### config.mk
export PLATFORM = ihp-sg13g2
export DESIGN_NAME = reg_file_mp_sb
export DESIGN_NICKNAME = d
export VERILOG_FILES = /design/src/rtl/rv32i_defs_pkg.sv /design/src/rtl/rf_scoreboard.sv /design/src/rtl/reg_file_mp_sb.sv
export SDC_FILE = /design/constraint.sdc
export NUM_CORES = 2
export LEC_CHECK = 0
export BUFFER_PORTS_ARGS = -buffer_cell sg13g2_buf_2
export CAP_MARGIN = 10
export CORE_MARGIN = 20
export CORE_UTILIZATION = 50
export CTS_BUF_LIST = sg13g2_buf_8
export DETAILED_ROUTE_END_ITERATION = 10
export PLACE_DENSITY = 0.68
export SLEW_MARGIN = 20
export SYNTH_ARGS = -nofsm -noshare
export SYNTH_HDL_FRONTEND = slang
export SYNTH_HIERARCHICAL = 1
export SYNTH_SLANG_ARGS = --single-unit
### constraint.sdc
create_clock -name clock -period 20.5 [get_ports clock]
set_input_delay 1.025 -clock clock [delete_from_list [all_inputs] [get_ports clock]]
set_output_delay 1.025 -clock clock [all_outputs]
set_load 0.02 [all_outputs]
### src/rtl/rv32i_defs_pkg.sv
// Shared RV32I register-file constants: data width, register count and index width.
package rv32i_defs;

    localparam int XLEN = 32;
    localparam int NREG = 32;
    localparam int REG_AW = $clog2(NREG);
    localparam logic [REG_AW-1:0] REG_X0 = 5'd0;

endpackage

### src/rtl/rf_scoreboard.sv
// Busy-bit scoreboard: one bit per architectural register, set on allocation,
// cleared on write-back, wiped on flush. Bit 0 (x0) is never set.
module rf_scoreboard #(
    parameter int NREG = rv32i_defs::NREG,
    localparam int AW = $clog2(NREG)
) (
    input  logic            clock,
    input  logic            reset,
    input  logic            set_en,
    input  logic [AW-1:0]   set_addr,
    input  logic            clr_en,
    input  logic [AW-1:0]   clr_addr,
    input  logic            flush,
    output logic [NREG-1:0] busy_vec
);

    logic [NREG-1:0] busy_q;

    // NOTE: sequential state uses non-blocking assignments; when two of them hit
    // the same bit in one block, the later statement wins, which encodes priority.
    always_ff @(posedge clock or posedge reset) begin
        if (reset) begin
            busy_q <= '0;
        end else if (flush) begin
            busy_q <= '0;
        end else begin
            if (clr_en && clr_addr != '0) busy_q[clr_addr] <= 1'b0;
            // Placed after the clear so a newer producer wins a same-cycle collision.
            if (set_en && set_addr != '0) busy_q[set_addr] <= 1'b1;
        end
    end

    assign busy_vec = busy_q;

endmodule

### src/rtl/reg_file_mp_sb.sv
// Multi-read-port register file with integrated busy-bit scoreboard.
// Writes land on posedge; all read ports sample data and busy flags on negedge.
module reg_file_mp_sb #(
    parameter int XLEN = rv32i_defs::XLEN,
    parameter int NREG = rv32i_defs::NREG,
    parameter int NRP  = 2,
    localparam int AW = $clog2(NREG)
) (
    input  logic                clock,
    input  logic                reset,
    input  logic                cu_rdwrite,
    input  logic [AW-1:0]       rd_addr,
    input  logic [XLEN-1:0]     rd_in,
    input  logic [NRP*AW-1:0]   rs_addr,
    output logic [NRP*XLEN-1:0] rs_data,
    output logic [NRP-1:0]      rs_busy,
    input  logic                alloc_en,
    input  logic [AW-1:0]       alloc_addr,
    input  logic                flush,
    output logic [NREG-1:0]     busy_vec
);

    logic [XLEN-1:0] rf [NREG];
    logic [NREG-1:0] busy;

    // NOTE: the storage array is reset in full so no read can ever return X;
    // this costs a reset net on every flop but removes any x0/uninitialised corner.
    always_ff @(posedge clock or posedge reset) begin
        if (reset) begin
            for (int i = 0; i < NREG; i++) rf[i] <= '0;
        end else if (cu_rdwrite && rd_addr != '0) begin
            rf[rd_addr] <= rd_in;
        end
    end

    rf_scoreboard #(.NREG(NREG)) u_scoreboard (
        .clock    (clock),
        .reset    (reset),
        .set_en   (alloc_en),
        .set_addr (alloc_addr),
        .clr_en   (cu_rdwrite),
        .clr_addr (rd_addr),
        .flush    (flush),
        .busy_vec (busy)
    );

    assign busy_vec = busy;

    // Negedge sampling gives write-then-read in the same cycle without a bypass mux.
    for (genvar p = 0; p < NRP; p++) begin : g_rd
        logic [AW-1:0]   addr;
        logic [XLEN-1:0] data_q;
        logic            busy_q;

        assign addr = rs_addr[p*AW +: AW];

        always_ff @(negedge clock or posedge reset) begin
            if (reset) begin
                data_q <= '0;
                busy_q <= 1'b0;
            end else begin
                data_q <= (addr == '0) ? '0 : rf[addr];
                busy_q <= busy[addr];
            end
        end

        assign rs_data[p*XLEN +: XLEN] = data_q;
        assign rs_busy[p] = busy_q;
    end

endmodule

## After elaboration in Yosys (flattened, before gate mapping)

Index checks and enable logic that the tools add are counted.
Widths: inputs -> output; s select.

| operators by class | value |
|---|---|
| magnitude comparators | 10 |
| muxes and demuxes | 23 |
| bitwise gates (word level) | 6 |
| reduce and logical (&&, ||, !) cells | 9 |

Operators by type and width:

| operator | number |
|---|---|
| $bwmux 1024 | 1 |
| $mux 32 | 11 |
| $bmux 32 s5 | 2 |
| $demux 32 s5 | 1 |
| $and 32x32->32 | 1 |
| $not 32->32 | 1 |
| $or 32x32->32 | 1 |
| $lt 5x6->1 const B | 4 |
| $ge 6x6->1 const B | 3 |
| $not 5->6 | 3 |
| $bmux 1 s5 | 2 |
| $demux 1 s5 | 2 |
| $ge 5x1->1 const B | 2 |
| $logic_not 5->1 | 2 |
| $reduce_bool 5->1 | 2 |
| $lt 6x1->1 const B | 1 |
| $logic_and 1x1->1 | 5 |
| $mux 1 | 4 |

| word-level totals | value |
|---|---|
| register bits after elaboration | 1122 |
| input port bits | 57 |

## Longest topological paths before layout

| logic depth | value |
|---|---|
| depth in word-level cells | 11 |
| gate-level depth with buffers | 8 |
| depth with buffers taken out | 5 |

## Modules after synthesis

Netlist, hierarchy kept.

By module, submodules not included:

| module | instances | cells an instance | area each (µm²) |
|---|---|---|---|
| reg_file_mp_sb | 1 | 3794 | 104916.2 |
| rf_scoreboard | 1 | 193 | 3173.4 |

==> flow_metrics.tcl <==
set metrics [dict create \
    route.detailed.drc 0 \
    numPortBuffers 154 \
    syn_inst 3987 \
    min_path_cells 1 \
    r2r-start "rf[979]" \
    drtIter0Drc 2264 \
    worst_slew_pin_slew_ns 1.032 \
    ys_top_cells_by_area "dfrbpq_1 (49%), mux2_1 (20%), mux4_1 (16%)" \
    fanout_violations 1 \
    route.metal3.wl_um 120100 \
    synth_top_area_frac 0.4940 \
    violations "fanout limit" \
    ys_seq_area_frac 0.4940 \
    run_status "complete, but fails checks" \
    cts_setup_buffers 0 \
    htree_num_levels 5 \
    grt_remaining_overflow 0 \
    cpMostUsedCell "buf_1" \
    synth_common_cells "mux2_1 (1201), dfrbpq_1 (1090), mux4_1 (456)" \
    hp-class "flop to flop" \
    setup_tns_ns 0 \
    multi_input_area_um2 46370 \
    avgRoutedWirePerCell_um 54.23 \
    ys_ff_latch 1090 \
    rows 122 \
    die_area_um2 255000 \
    taps 0 \
    cp_cell_sequence "buf_2, buf_1, buf_1, buf_1, buf_1, buf_1, buf_1, buf_1, buf_1, buf_1, mux4_1, a22oi_1, a21o_1, o21ai_1" \
    final_util 0.5205 \
    power.density_nw_per_um2 50.80 \
    critPathCaptureType "flop" \
    numCtsBuffers 186 \
    ctsHoldBuffers 0 \
    io_pins 155 \
    yosysTopAreaCell "dfrbpq_1" \
    start_util 0.5045 \
    hp-start "rf[647]" \
    hold_viol 0 \
    rrSetupSlack_ns 9.12 \
    diodes 0 \
    drv_cap 0 \
    path_class "input pin to flop" \
    required_ns 10.60 \
    yosys_warnings 4 \
    slew_headroom 0.5886 \
    vias 37450 \
    worst_slack_ns 6.083 \
    critPathMaxStageDelay_ns 0.36 \
    fin_nets 4684 \
    ir_worst_vdd_uv 1402 \
    grt_pass1_vias 39240 \
    yosysMostFrequentCell "mux2_1" \
    setup_viol 0 \
    synth_nets 4044 \
    timing.rr.end "g_rd[0].data_q[19]" \
    dr.pass1.iters 4 \
    fillers 10930 \
    crit_fanout 8 \
    pwr-share-clk 0.229 \
    drive_gt1_frac 0.08716 \
    dp_hpwl_um 186400 \
    grt_start_max_net_pins 17 \
    p_leak_uw 7.194 \
    cts_tree "built" \
    p_int_uw 4575 \
    cts_resized 0 \
    clk_pin_slew_ns 0.03 \
    r2r_cells 5 \
    p_seq_frac 0.637 \
    grt_use_total 0.1234 \
    avgSynthCellArea_um2 27.11 \
    die_x_um 505.0 \
    worstPathArrival_ns 4.51 \
    syn_area_um2 108100 \
    slowest_stage "buf_1" \
    power.switching_uw 1083 \
    cts_sinks 1090 \
    gp_congestion 0.4968 \
    synth_cell_types 35 \
    synth_ff_type "dfrbpq_1" \
    cpLargestDelayFamily "buffers and inverters" \
    wl_metal4_um 7161 \
    dp_slack_ns 5.653 \
    clk_latency_ns 0.49 \
    routed_wl_um 251400 \
    vias_per_cell 8.080 \
    clock_path_buffers 4 \
    fin_skew_ns 0.03748 \
    regArea_um2 53400 \
    grt_first_pass_wirelength_um 353900 \
    critical_path.startpoint_type "input pin" \
    swShare 0.1912 \
    rsz0062_at_grt "no" \
    die_h_um 505.0 \
    power_frac_comb 0.135 \
    wl_metal2_um 123600 \
    syn2layout_area_growth_pct 3.173 \
    crit_buf_inv 10 \
    hold_slack_ns 0.3285 \
    postRouteAntennaNets 0 \
    hold_path_end "rf[647]" \
    antenna_found_initial 4 \
    total_power_uw 5665 \
    root_buffer "buf_8" \
    core_um2 214300 \
    slew_viol_final 0 \
]
-- flip-flops by register name, indices dropped and copies added, names as in the netlist --
signal,cells
g_rd.busy_q,2
g_rd.data_q,64
rf,992
u_scoreboard/busy_vec,32
-- final cells by class --
class                           count  area share
Sequential cell                  1090      0.4788
Multi-Input combinational cell   2384      0.4158
Clock inverter                     67    0.003384
Clock buffer                      195     0.04124
Inverter                           19    0.001025
Timing Repair Buffer              880     0.05977
-- how the worst max path moves through the flow --
| stage | startpoint | to | slack, ns | depth (start not counted) |
|---|---|---|---|---|
| finish | rs_addr[1] | g_rd[0].data_q[14] | 6.08 | 14 |
| global route | rs_addr[1] | g_rd[0].data_q[14] | 6.06 | 14 |
| CTS | rs_addr[1] | g_rd[0].data_q[14] | 6.21 | 14 |
| detailed placement | rs_addr[1] | g_rd[0].data_q[14] | 5.65 | 14 |
| global placement | rs_addr[1] | g_rd[0].data_q[14] | 5.71 | 14 |
| floorplan | reset | g_rd[0].busy_q | 0.14 | 1 |
-- metrics by stage --
stage                     area [um^2]  cells
after floorplan                108100   3987
after global placement         106600   4374
after detailed placement       106600   4374
after CTS                      111500   4635
after global routing           111500   4635
final                          111500   4635
-- layout by cell type (no fill, tap or decap) --
cell type	Yosys	layout
dfrbpq_1	1090	1090
inv_4	1	1
a221oi_1	55	55
a21o_1	8	8
buf_2	36	154
or4_1	1	1
nor3_2	1	1
inv_2	2	3
nand2_2	4	4
inv_1	17	81
nand3b_1	3	3
nand2b_1	58	58
nor2b_2	10	10
nand2_1	70	70
nor4_2	8	8
nand2b_2	7	7
nand4_1	22	22
nor4_1	8	8
buf_8	207	195
mux4_1	456	456
mux2_1	1201	1201
nor2_2	20	20
inv_8	0	1
nor3_1	44	44
nor2b_1	30	30
nor2_1	78	78
a21oi_1	49	49
nand3_1	14	14
buf_1	146	726
o21ai_1	81	81
and2_1	13	13
and3_1	1	1
or2_1	6	6
a22oi_1	136	136
-- logic make-up after synthesis --
kind of cell,Yosys count,share of synthesized area
flops,1090,0.4940
buf+inv,513,0.07705
mux,1657,0.3623
compound gates,329,0.03289
simple gates,398,0.03371
-- metal layers --
layer / track usage / vias up / share of wire
Metal1: - / 17760 / -
Metal2: 0.2829 / 18730 / 0.49
Metal3: 0.2126 / 939 / 0.48
Metal4: 0.003418 / 25 / 0.028
Metal5: 0.0005917 / - / 0.0018
-- power by group through the flow --
stage	Combinational, uW	Sequential, uW	Clock (uW)
after CTS	758	3600	1280
after global routing	813	3640	1370
after global placement	747	3620	13.9
after detailed placement	755	3630	13.9
after floorplan	614	3650	13.9
final	762	3610	1300
Note: power is estimated with default switching activity, not from simulation.
